`src/rtl/parking_occupancy.sv`:
```
// parking_occupancy: saturating car counter downstream of the lot sensor FSM.
// Counts enter/exit pulses against CAPACITY, keeps BCD display digits in step
// with the binary count, and raises sticky overflow/underflow flags.
//
// Handshake: enter and exit are single-cycle event pulses with no ready/back-
// pressure; every sampled high cycle is one event, one event per cycle max.
// enter and exit together in one cycle cancel out and change nothing.
module parking_occupancy #(
  parameter int CAPACITY = 20,
  parameter int CNT_W    = 7
) (
  input  logic             clk,
  input  logic             reset,
  input  logic             enter,
  input  logic             exit,
  input  logic             clear_err,
  output logic [CNT_W-1:0] count,
  output logic [3:0]       tens,
  output logic [3:0]       ones,
  output logic             full,
  output logic             empty,
  output logic             lot_open,
  output logic             ovf_err,
  output logic             unf_err,
  output logic [1:0]       state_dbg
);

  typedef enum logic [1:0] {
    ST_EMPTY   = 2'd0,
    ST_PARTIAL = 2'd1,
    ST_FULL    = 2'd2
  } state_t;

  localparam logic [CNT_W-1:0] CAP = CNT_W'(CAPACITY);
  localparam logic [CNT_W-1:0] ONE = CNT_W'(1);

  state_t           state, state_n;
  logic [CNT_W-1:0] count_n;
  logic [3:0]       tens_n, ones_n;
  logic             ovf_n, unf_n;
  logic             inc, dec;

  // State, count, BCD digits and error flags all update on the same edge.
  always_ff @(posedge clk) begin
    if (reset) begin
      state   <= ST_EMPTY;
      count   <= '0;
      tens    <= 4'd0;
      ones    <= 4'd0;
      ovf_err <= 1'b0;
      unf_err <= 1'b0;
    end else begin
      state   <= state_n;
      count   <= count_n;
      tens    <= tens_n;
      ones    <= ones_n;
      ovf_err <= ovf_n;
      unf_err <= unf_n;
    end
  end

  // Event decode: saturating step of count/BCD/state plus error flag update.
  always_comb begin
    state_n = state;
    count_n = count;
    tens_n  = tens;
    ones_n  = ones;
    inc     = enter & ~exit;
    dec     = exit & ~enter;
    // Clearing only drops a flag that is not being set this same cycle.
    ovf_n   = ovf_err & ~clear_err;
    unf_n   = unf_err & ~clear_err;

    if (inc) begin
      if (state == ST_FULL) begin
        ovf_n = 1'b1;
      end else begin
        count_n = count + ONE;
        if (ones == 4'd9) begin
          ones_n = 4'd0;
          tens_n = tens + 4'd1;
        end else begin
          ones_n = ones + 4'd1;
        end
        state_n = (count_n == CAP) ? ST_FULL : ST_PARTIAL;
      end
    end else if (dec) begin
      if (state == ST_EMPTY) begin
        unf_n = 1'b1;
      end else begin
        count_n = count - ONE;
        if (ones == 4'd0) begin
          ones_n = 4'd9;
          tens_n = tens - 4'd1;
        end else begin
          ones_n = ones - 4'd1;
        end
        state_n = (count == ONE) ? ST_EMPTY : ST_PARTIAL;
      end
    end
  end

  // Status is a pure decode of the state register, so it tracks count exactly.
  always_comb begin
    full      = (state == ST_FULL);
    empty     = (state == ST_EMPTY);
    lot_open  = ~full;
    state_dbg = state;
  end

endmodule

```
`config.mk`:
```
export PLATFORM = ihp-sg13g2
export DESIGN_NAME = parking_occupancy
export DESIGN_NICKNAME = d
export VERILOG_FILES = /design/src/rtl/parking_occupancy.sv
export SDC_FILE = /design/constraint.sdc
export NUM_CORES = 1
export LEC_CHECK = 0
export BUFFER_PORTS_ARGS = -buffer_cell sg13g2_buf_2
export CORE_MARGIN = 30
export CORE_UTILIZATION = 52
export CTS_CLUSTER_SIZE = 8
export DETAILED_ROUTE_END_ITERATION = 10
export PLACE_DENSITY = 0.78
export SLEW_MARGIN = 20
export SYNTH_ARGS = -nofsm -noshare
export SYNTH_HDL_FRONTEND = slang
export SYNTH_SLANG_ARGS = --single-unit
```
`constraint.sdc`:
```
create_clock -name clk -period 1.5 [get_ports clk]
set_input_delay 0.15 -clock clk [delete_from_list [all_inputs] [get_ports clk]]
set_output_delay 0.15 -clock clk [all_outputs]
set_load 0.005 [all_outputs]
```
== After elaboration in Yosys (flattened, before gate mapping) ==
Index checks and enable logic that the tools add are counted.

* Add/sub/neg operators: 6
* Equal/unequal tests: 7
* Mux-type cells: 27
* Bitwise logic cells: 8
* Reduce and logical (&&, ||, !) cells: 6

{| class="wikitable"
|+ Operators by type and width
! kind !! number
|-
| $mux W4 || 12
|-
| $mux W7 || 4
|-
| $mux W2 || 5
|-
| $add A4 B1 Y4 const B || 2
|-
| $sub A4 B1 Y4 const B || 2
|-
| $add A7 B1 Y7 const B || 1
|-
| $eq A7 B1 Y1 const B || 1
|-
| $eq A7 B5 Y1 const B || 1
|-
| $sub A7 B1 Y7 const B || 1
|-
| $mux W1 || 6
|-
| $reduce_and A5 Y1 || 1
|-
| $and A1 B1 Y1 || 4
|-
| $eq A4 B4 Y1 const B || 1
|-
| $logic_not A4 Y1 || 1
|-
| $ne A2 B1 Y1 const B || 2
|-
| $not A1 Y1 || 4
|-
| $reduce_bool A2 Y1 || 2
|-
| $reduce_and A3 Y1 || 1
|-
| $eq A2 B2 Y1 const B || 1
|-
| $logic_not A2 Y1 || 1
|-
| $ne A2 B2 Y1 const B || 1
|}

* Register bits after elaboration: 19
* Input bits: 5
* Output and inout bits: 22
* Word-level logic and storage cells: 60

== Depth between registers and ports, before layout ==
Gate-level depths: netlist of the first run.

* Word-level depth: 5
* Depth in mapped cells: 6
* Depth with buffers taken out: 5

== Worst setup path before layout of the first run ==
Ideal clock, no wire load.

* Kind: flip-flop to flip-flop
* From: reg state[1] (netlist: state_dbg[1])
* To: reg tens[2]
* Setup time: 0.122 ns
* Data arrival time: 0.957 ns
* Data required time: 1.378 ns
* Path slack: 0.421 ns
* Cell stages (with the launch flop): 7
* Buffers on the path: 1
* Period minus slack after synthesis: 1.079 ns
* Path through: dfrbpq_1 -> xnor2_1 -> a22oi_1 -> buf_4 -> nand3_1 -> a21oi_1 -> mux2_1

* Cells in the longest elaborated chain, start to end: 3
* Elaborated cells between the ends (all ways): 5
* Classes of those cells: 3 x eq/ne; 2 x reduce/logical

{| class="wikitable"
|+ Ends and longest elaborated chain
! element !! RTL line !! text
|-
| start, declared || 37 || <nowiki>state_t state, state_n;</nowiki>
|-
| start signal, assigned || 53 || <nowiki>state <= state_n;</nowiki>
|-
| $eq A2 B2 Y1 or $logic_not A2 Y1 (tied branches) || 75, 88 ||
|-
| $ne A2 B2 Y1 (no line) or $ne A2 B1 Y1 (tied branches) || n/a ||
|-
| $reduce_and A5 Y1 (no line) (*) || n/a ||
|-
| end signal, assigned || 55 || <nowiki>tens <= tens_n;</nowiki>
|-
| end, declared || 18 || <nowiki>output logic [3:0] tens,</nowiki>
|}

Mark *: on every way between the ends. The rest lies on a longest branch, timed or not.
A chain may end at the register's enable or synchronous reset.

== Final worst setup path of the first run ==
* From: reg state[1] (netlist: state_dbg[1])
* To: reg tens[3]

Same word-level chain as after synthesis.

==> flow_summary.yaml, run 1 <==
timing:
  hold_viol: 0
  tightestPinTransition_ns: 0.2213
  post-route-period-util_pct: 78.20
  rsz0062_at_grt: "no"
  tns_ns: 0
  period_needed_ns: 1.173
  drv_slew: 0
  fmax_ghz: 0.8526
  slew_headroom_pct: 91.17
  drv_fanout: 0
  fin_worst_skew_ns: 0.01485
  setup_violations: 0
finish:
  final_area_um2: 2654
  nets: 213
  area_growth_pct: 18.46
  antenna_cells: 0
  mostFrequentLayoutCells: "buf_2 (31), nor2_1 (22), dfrbpq_1 (19), tiehi (19), o21ai_1 (16)"
  regArea_um2: 930.8
  layout_commonest_cell: "buf_2"
  fillers: 237
  multi_input_area_um2: 1154
  drive_gt1_share_pct: 14.98
clock_network:
  cts_resized: 0
  cts.sinks: 19
  clock_latency_ns: 0.20
  clk_path_buf_depth: 2
  clock-root-buffer: "buf_2"
  postCtsSetupBuffers: 0
  path_clk_slew_ns: 0.07
  cts_made_buffers: 5
  ctsHoldBuffers: 0
  h-tree-depth: 2
  cts_tree: "done"
worst_setup_path:
  endpoint_kind: "register"
  cp.arrival_ns: 1.24
  cp_slowest_cell: "dfrbpq_1"
  path_buf_inv: 0
  rr_worst_depth: 5
  worstPathRequired_ns: 1.57
  path_cells: "xnor2_1 -> a22oi_1 -> nand3_1 -> a21oi_1 -> mux2_1"
  cp_max_fo: 5
  critPathKind: "reg2reg"
  startpoint_type: "register"
  path_depth: 5
  critPathMaxStageDelay_ns: 0.23
  path_delay_family: "compound AO/OA/AOI/OAI gates"
global_routing:
  grt_max_degree: 9
  grt_pass1_vias: 1129
  grt_usage_pct: 4.008
  globalRouteOverflowTotal: 0
  grt-busiest-layer: "Metal2"
  antenna_found_initial: 0
  use_metal2_pct: 11.11
  metal4_usage_pct: 0
  grt_use_metal3_pct: 5.581
  grt_pass1_wl_mm: 6.976
drt:
  drc: 0
  firstDrtPassIters: 4
  routedWlPerCell_um: 21.83
  vias_per_cell: 5.667
  ant_nets: 0
  via_count: 1173
  dr.first_iter.drc_count: 87
  finalWirelength_mm: 4.518
die:
  die_y_um: 125.6
  rows: 17
  core-area_um2: 4195
  die_x_um: 125.6
  initial_core_util_pct: 53.42
  ios: 27
  die_area_um2: 15790
  nWellTaps: 0
place:
  io_buffers: 26
  routabilityCongestion: 0.4908
  dpl_cell_area_um2: 2604
  dpl.hpwl_mm: 3.703
hold_path:
  hold_path.class: "in2reg"
  hold_depth: 2
power_and_ir_drop:
  leakage_nw: 104.1
  powerDensity_nw_per_um2: 488.4
  power_w: 0.001296
  ir_drop_mv: 5.851
synth:
  syn_area_per_cell_um2: 14.55
  ys_ff_latch: 19
  syn_area_um2: 2241
  ys_types: 28
  postSynthCellCount: 154
  synth_sequential_area_ratio_pct: 41.54
  ys_warn_count: 1
  synth-main-ff-cell: "dfrbpq_1"
run_status:
  status: "finished clean"
job:
  max_cap_violations: 0
-- through the flow --
| step | setup slack, ns | cells | hold WS [ns] | utilization, % |
|---|---|---|---|---|
| 3_3_place_gp | 0.3059 | 201 | 0.3129 | 62.07 |
| 6_report | 0.3271 | 207 | 0.1373 | 63.28 |
| 4_1_cts | 0.3215 | 207 | 0.1296 | 63.28 |
| 5_1_grt | 0.1961 | 207 | 0.1251 | 63.28 |
| 3_5_place_dp | 0.2619 | 201 | 0.3185 | 62.07 |
| 2_1_floorplan | 0.4210 | 172 | 0.2718 | - |
-- cell usage after synthesis, drive strengths merged (5+ instances only) --
cell     n  share of area, %
nor2b    6               2.4
nand3    6               2.4
nand2    6               1.9
buf     11               4.7
nor2    22               7.1
inv      8               1.9
o21ai   16               6.5
xor2     5               3.2
dfrbpq  19                42
xnor2    8               5.2
a22oi    7               3.4
a21oi    8               3.2
nor4     5               2.4
-- cell families after synthesis --
group	after synthesis	share of synthesized area, %
other	1	0.3239
AOI/OAI and AO/OA	32	13.75
buffers and inverters	19	6.640
DFF	19	41.54
xor gates and xnor gates	13	8.422
muxes	3	2.429
and+or+nand+nor	67	26.89
-- area by class of cell --
type                       count  share of cell area (%)
multi-input combinational    115                   43.47
sequential                    19                   35.06
timing repair buffer          40                   12.71
tie                           19                   5.195
clock buffer                   5                   1.709
inverter                       8                   1.640
clock inverter                 1                  0.2051
-- report_power, final --
group          internal [W]  switching [W]
Combinational      0.000143       0.000163
Sequential         0.000764      0.0000481
Clock             0.0000683       0.000110
Total              0.000975       0.000321
-- path summary, 6_finish.rpt --
path	startpoint	to	slack, ns
hold reg to reg	unf_err	unf_err	0.34
setup reg to reg	state_dbg[1]	tens[3]	0.33
hold / removal	reset	ones[2]	0.14
setup / recovery	state_dbg[1]	tens[3]	0.33
-- registers in the layout (all words and copies together), names as in the netlist --
name and flops:
ovf_err 1, unf_err 1, ones 4, state_dbg 2, count 7, tens 4
-- metal layers --
| metal | wire length, µm | vias to the layer above |
|---|---|---|
| Metal1 | - | 631 |
| Metal2 | 2644 | 516 |
| Metal3 | 1732 | 26 |
| Metal5 | 0 | - |
| Metal4 | 140 | 0 |
No activity file was read; power rests on OpenSTA's default activity.
==> run 2, diff against run 1 <==
- ABC_AREA: unset -> 1
- PLACE_DENSITY: 0.78 -> 0.79
- clock period: 1.5 -> 1.1 ns (I/O delays scaled with it)
==> flow_summary.yaml, run 2 <==
global_routing:
  globalRouteOverflowTotal: 0
  antenna_found_initial: 0
  grt_max_degree: 9
  grt_pass1_vias: 1223
  grt_pass1_wl_mm: 7.567
  grt_usage_pct: 4.308
finish:
  layout_commonest_cell: "buf_2"
  antenna_cells: 0
  area_growth_pct: 27.15
  reg_top3: "count x7, ones x4, tens x4"
  mostFrequentLayoutCells: "buf_2 (35), nand2_1 (22), buf_1 (21)"
  nets: 236
  regMostFlops: "count"
  multi_input_area_um2: 1107
  fillers: 216
  drive_gt1_share_pct: 26.52
  regArea_um2: 941.7
  largest_register_ffs: 7
  final_area_um2: 2796
die:
  rows: 17
  initial_core_util_pct: 53.20
  core-area_um2: 4133
  die_y_um: 125.0
  die_area_um2: 15630
  die_x_um: 125.0
  ios: 27
  nWellTaps: 0
worst_setup_path:
  cp_max_fo: 6
  endpoint_kind: "register"
  startpoint_type: "register"
  critPathKind: "reg2reg"
  cp.arrival_ns: 1.12
  worstPathRequired_ns: 1.16
synth:
  synth_sequential_area_ratio_pct: 42.33
  synth_area_leaders: "dfrbpq_1 (42%), a21oi_1 (8.7%), nand2_1 (7.6%)"
  synth_common_cells: "nand2_1 (23), a21oi_1 (21), dfrbpq_1 (19), inv_1 (19), o21ai_1 (16)"
  ys_warn_count: 1
  synth-main-ff-cell: "dfrbpq_1"
  synth_top_area_share_pct: 42.33
  ys_ff_latch: 19
  ys_types: 27
  synth_most_common_cell: "nand2_1"
  postSynthCellCount: 160
  syn_area_um2: 2199
  yosys.area.top_type: "dfrbpq_1"
  syn_area_per_cell_um2: 13.74
clock_network:
  clock_latency_ns: 0.19
  clk_path_buf_depth: 2
  h-tree-depth: 2
  cts.sinks: 19
  path_clk_slew_ns: 0.06
  cts_tree: "done"
  cts_made_buffers: 5
  clock-root-buffer: "buf_2"
run_status:
  status: "finished clean"
job:
  max_cap_violations: 0
drt:
  ant_nets: 0
  routedWlPerCell_um: 21.80
  via_count: 1308
  dr.first_iter.drc_count: 79
  firstDrtPassIters: 4
  finalWirelength_mm: 5.014
  drc: 0
  vias_per_cell: 5.687
timing:
  rsz0062_at_grt: "yes"
  drv_slew: 0
  post-route-period-util_pct: 96.14
  fin_worst_skew_ns: 0.01056
  period_needed_ns: 1.058
  slew_headroom_pct: 92.98
  drv_fanout: 0
  hold_viol: 0
  fmax_ghz: 0.9456
  tightestPinTransition_ns: 0.1760
  timing.hold.ws_ns: 0.06316
  setup_violations: 0
power_and_ir_drop:
  ir_drop_mv: 6.017
  powerDensity_nw_per_um2: 614.8
  leakage_nw: 96.19
hold_path:
  hold_path.class: "in2reg"
place:
  io_buffers: 26
  routabilityCongestion: 0.5445
  dpl.hpwl_mm: 3.936
  dpl_cell_area_um2: 2636
[run 2: cell count changes after synthesis, moves of 4 or more]
cell	delta
nor4_1	-5
inv_1	+11
nor2b_1	-6
xor2_1	-4
or3_1	-4
nand2_1	+17
a21oi_1	+13
a22oi_1	-6
nor2_1	-15
buf_1	-4
[run 2: layout make-up]
cell class,instances,share of cell area [%]
Multi-Input combinational cell,113,39.58
Clock inverter,1,0.1947
Timing Repair Buffer,51,15.18
Clock buffer,5,1.622
Inverter,22,4.802
Sequential cell,19,33.68
Tie cell,19,4.932
[run 2: layer usage]
metal	GRT usage (%)	wire [µm]	share of wire, %
Metal2	11.66	2704	54
Metal3	6.190	2014	40
Metal5	0	0	0
Metal4	0.02946	295	5.9
[run 2: cells by family (layout without fill, tap and decap cells)]
group / count (synthesis) / in the layout / share of synthesized area [%]
and+or+nand+nor: 63 / 63 / 25.99
AOI/OAI and AO/OA: 42 / 42 / 18.23
buffers and inverters: 27 / 79 / 7.838
DFF: 19 / 19 / 42.33
xor gates and xnor gates: 8 / 8 / 5.281
other: 1 / 19 / 0.3300
[run 2: worst paths after layout]
path | start | slack (ns) | endpoint | cells past startpoint
min reg2reg | unf_err | 0.31 | unf_err | 2
max | ones[1] | 0.04 | tens[3] | 8
max reg2reg | ones[1] | 0.04 | tens[3] | 8
min | reset | 0.06 | count[4] | 2
[run 2: through the flow]
step | util, % | std cells | power, W | setup TNS (ns) | setup WS (ns)
2_1_floorplan | - | 178 | 0.001305 | 0 | 0.08854
3_3_place_gp | 63.78 | 214 | 0.001437 | 0 | 0.04912
3_5_place_dp | 63.78 | 214 | 0.001455 | -0.004969 | -0.004969
4_1_cts | 65.58 | 223 | 0.001695 | 0 | 0.009373
5_1_grt | 67.65 | 230 | 0.001801 | -0.2456 | -0.05807
6_report | 67.65 | 230 | 0.001719 | 0 | 0.04250
[run 2: report_power, final]
| part | switching (W) | internal, W |
|---|---|---|
| Sequential | 0.0000450 | 0.00102 |
| Combinational | 0.000236 | 0.000174 |
| Clock | 0.000148 | 0.0000932 |
[run 2: timing repair]
item	CTS	global route
hold buffers	0	0
setup endpoints to repair	2	12
setup buffers	3	7
gates resized for setup	0	13
pin swaps	2	6
gates cloned	0	0
[run 2: critical path, stage by stage, from the launching register on]
cell and delay [ns]:
dfrbpq_2 0.22, inv_1 0.05, nand2_1 0.06, o21ai_1 0.13
inv_2 0.07, nor3_2 0.11, buf_2 0.14, a21oi_2 0.07
nor3_2 0.07
==> run 3, diff against run 2 <==
- BUFFER_PORTS_ARGS: -buffer_cell sg13g2_buf_2 -> unset
- DONT_BUFFER_PORTS: unset -> 1
- PLACE_DENSITY: 0.79 -> 0.71
- REMOVE_ABC_BUFFERS: unset -> 1
- SLEW_MARGIN: 20 -> unset
==> flow_summary.yaml, run 3 (synthesis gave the netlist of run 2 again) <==
hold_path:
  min-delay-start: "exit"
  min_to: "unf_err"
  hold_path.class: "in2reg"
  hold_depth: 2
drt:
  ant_nets: 0
  drt-metal2-wl_mm: 2.544
  route.metal4.wl_um: 212
  vias_per_cell: 5.777
  via_count: 1190
  route.metal3.wl_mm: 2.066
  dr.first_iter.drc_count: 68
  drc: 0
  routedWlPerCell_um: 23.57
  firstDrtPassIters: 4
  finalWirelength_mm: 4.856
  highest_layer: "Metal5"
die:
  die_x_um: 125.0
  die_y_um: 125.0
  rows: 17
  nWellTaps: 0
  ios: 27
  initial_core_util_pct: 53.20
  die_area_um2: 15630
  core-area_um2: 4133
worst_setup_path:
  critPathKind: "reg2reg"
  path_cells: "nor2_2 -> nand3b_1 -> nand2_2 -> inv_4 -> nor3_2 -> buf_8 -> nor2_1 -> nor3_1"
  cp.arrival_ns: 1.08
  endpoint_kind: "register"
  r2r-end: "tens[0]"
  startpoint_type: "register"
  rr_startpoint: "state_dbg[0]"
  critPathMaxStageDelay_ns: 0.22
  path_buf_inv: 2
  rr_worst_depth: 8
  worstPathRequired_ns: 1.15
  cp_slowest_cell: "dfrbpq_1"
  rrSetupSlack_ns: 0.07
  cp_max_fo: 8
  path_delay_family: "simple AND/OR/NAND/NOR gates"
job:
  max_cap_violations: 0
power_and_ir_drop:
  leakage_nw: 104.1
  ir_drop_mv: 7.538
  power_w: 0.001678
  powerDensity_nw_per_um2: 647.3
finish:
  drive_gt1_share_pct: 15.53
  reg_top3: "count x7, ones x4, tens x4"
  regMostFlops: "count"
  multi_input_area_um2: 1100
  fillers: 237
  mostFrequentLayoutCells: "nand2_1 (22), a21oi_1 (21), buf_1 (21)"
  area_growth_pct: 17.90
  final_area_um2: 2593
  regArea_um2: 938.0
  nets: 212
  antenna_cells: 0
  layout_commonest_cell: "nand2_1"
  largest_register_ffs: 7
timing:
  tightestPinTransition_ns: 0.1886
  setup_violations: 0
  period_needed_ns: 1.026
  timing.hold.ws_ns: 0.03324
  rsz0062_at_grt: "yes"
  fmax_ghz: 0.9750
  drv_slew: 0
  drv_fanout: 0
  hold_viol: 0
  post-route-period-util_pct: 93.24
  slew_headroom_pct: 92.48
  fin_worst_skew_ns: 0.008946
clock_network:
  clock-root-buffer: "buf_2"
  h-tree-depth: 2
  cts.sinks: 19
  cts_made_buffers: 5
  cts_tree: "done"
  clock_latency_ns: 0.19
  clk_path_buf_depth: 2
  path_clk_slew_ns: 0.06
global_routing:
  grt_pass1_wl_mm: 7.632
  grt_max_degree: 10
  grt_pass1_vias: 1156
  globalRouteOverflowTotal: 0
  grt_usage_pct: 4.398
  antenna_found_initial: 0
place:
  io_buffers: 0
  dpl_cell_area_um2: 2449
  dpl.hpwl_mm: 3.785
  routabilityCongestion: 0.4915
run_status:
  status: "finished clean"
[run 3: final cells by class]
| cell class | instances | share of cell area [%] |
|---|---|---|
| multi-input cells | 113 | 42.41 |
| flip-flops and latches | 19 | 36.18 |
| repair buffers | 27 | 9.027 |
| tie cells | 19 | 5.318 |
| inverters | 22 | 5.108 |
| clock buffers | 5 | 1.749 |
| clock inverters | 1 | 0.2099 |
[run 3: layer usage]
metal | GRT usage (%) | vias up
Metal5 | 0 | -
Metal4 | 0.08837 | 3
Metal3 | 6.508 | 41
Metal2 | 11.61 | 522
Metal1 | - | 624
[run 3: how the worst max path moves through the flow]
stage	startpoint	slack (ns)	to	cells after the start
floorplan	exit	-0.01	tens[3]	10
global placement	exit	0.07	count[2]	9
detailed placement	ones[0]	-0.004	tens[0]	7
CTS	count[0]	0.02	count[5]	7
global route	ones[2]	-0.02	tens[0]	8
finish	state_dbg[0]	0.07	tens[0]	8
[run 3: where the power goes]
group | switching [W] | internal (W)
clock | 0.000157 | 0.0000934
sequential | 0.0000501 | 0.00102
combinational | 0.000214 | 0.000143
total | 0.000421 | 0.00126
[run 3: stage by stage]
step | util [%] | std cells | TNS, ns | worst slack, ns
after floorplan | - | 173 | -0.01120 | -0.01120
after global placement | 59.26 | 195 | 0 | 0.07042
after detailed placement | 59.26 | 195 | -0.003783 | -0.003783
after CTS | 61.46 | 203 | 0 | 0.02104
after global routing | 62.73 | 206 | -0.03928 | -0.02443
final | 62.73 | 206 | 0 | 0.07436
[run 3: repair_timing]
action | CTS | global route
endpoints found under the setup margin | 4 | 14
hold endpoints to repair | 9 | 0
resized for setup | 0 | 12
setup buffers | 1 | 2
gates cloned | 0 | 0
pin swaps | 1 | 2
hold buffers | 1 | 0
[run 3: worst reg2reg max path, stage by stage (launching register included)]
cell and delay, ns:
dfrbpq_1 0.22, nor2_2 0.06, nand3b_1 0.12, nand2_2 0.07, inv_4 0.05, nor3_2 0.11, buf_8 0.11, nor2_1 0.04
nor3_1 0.11
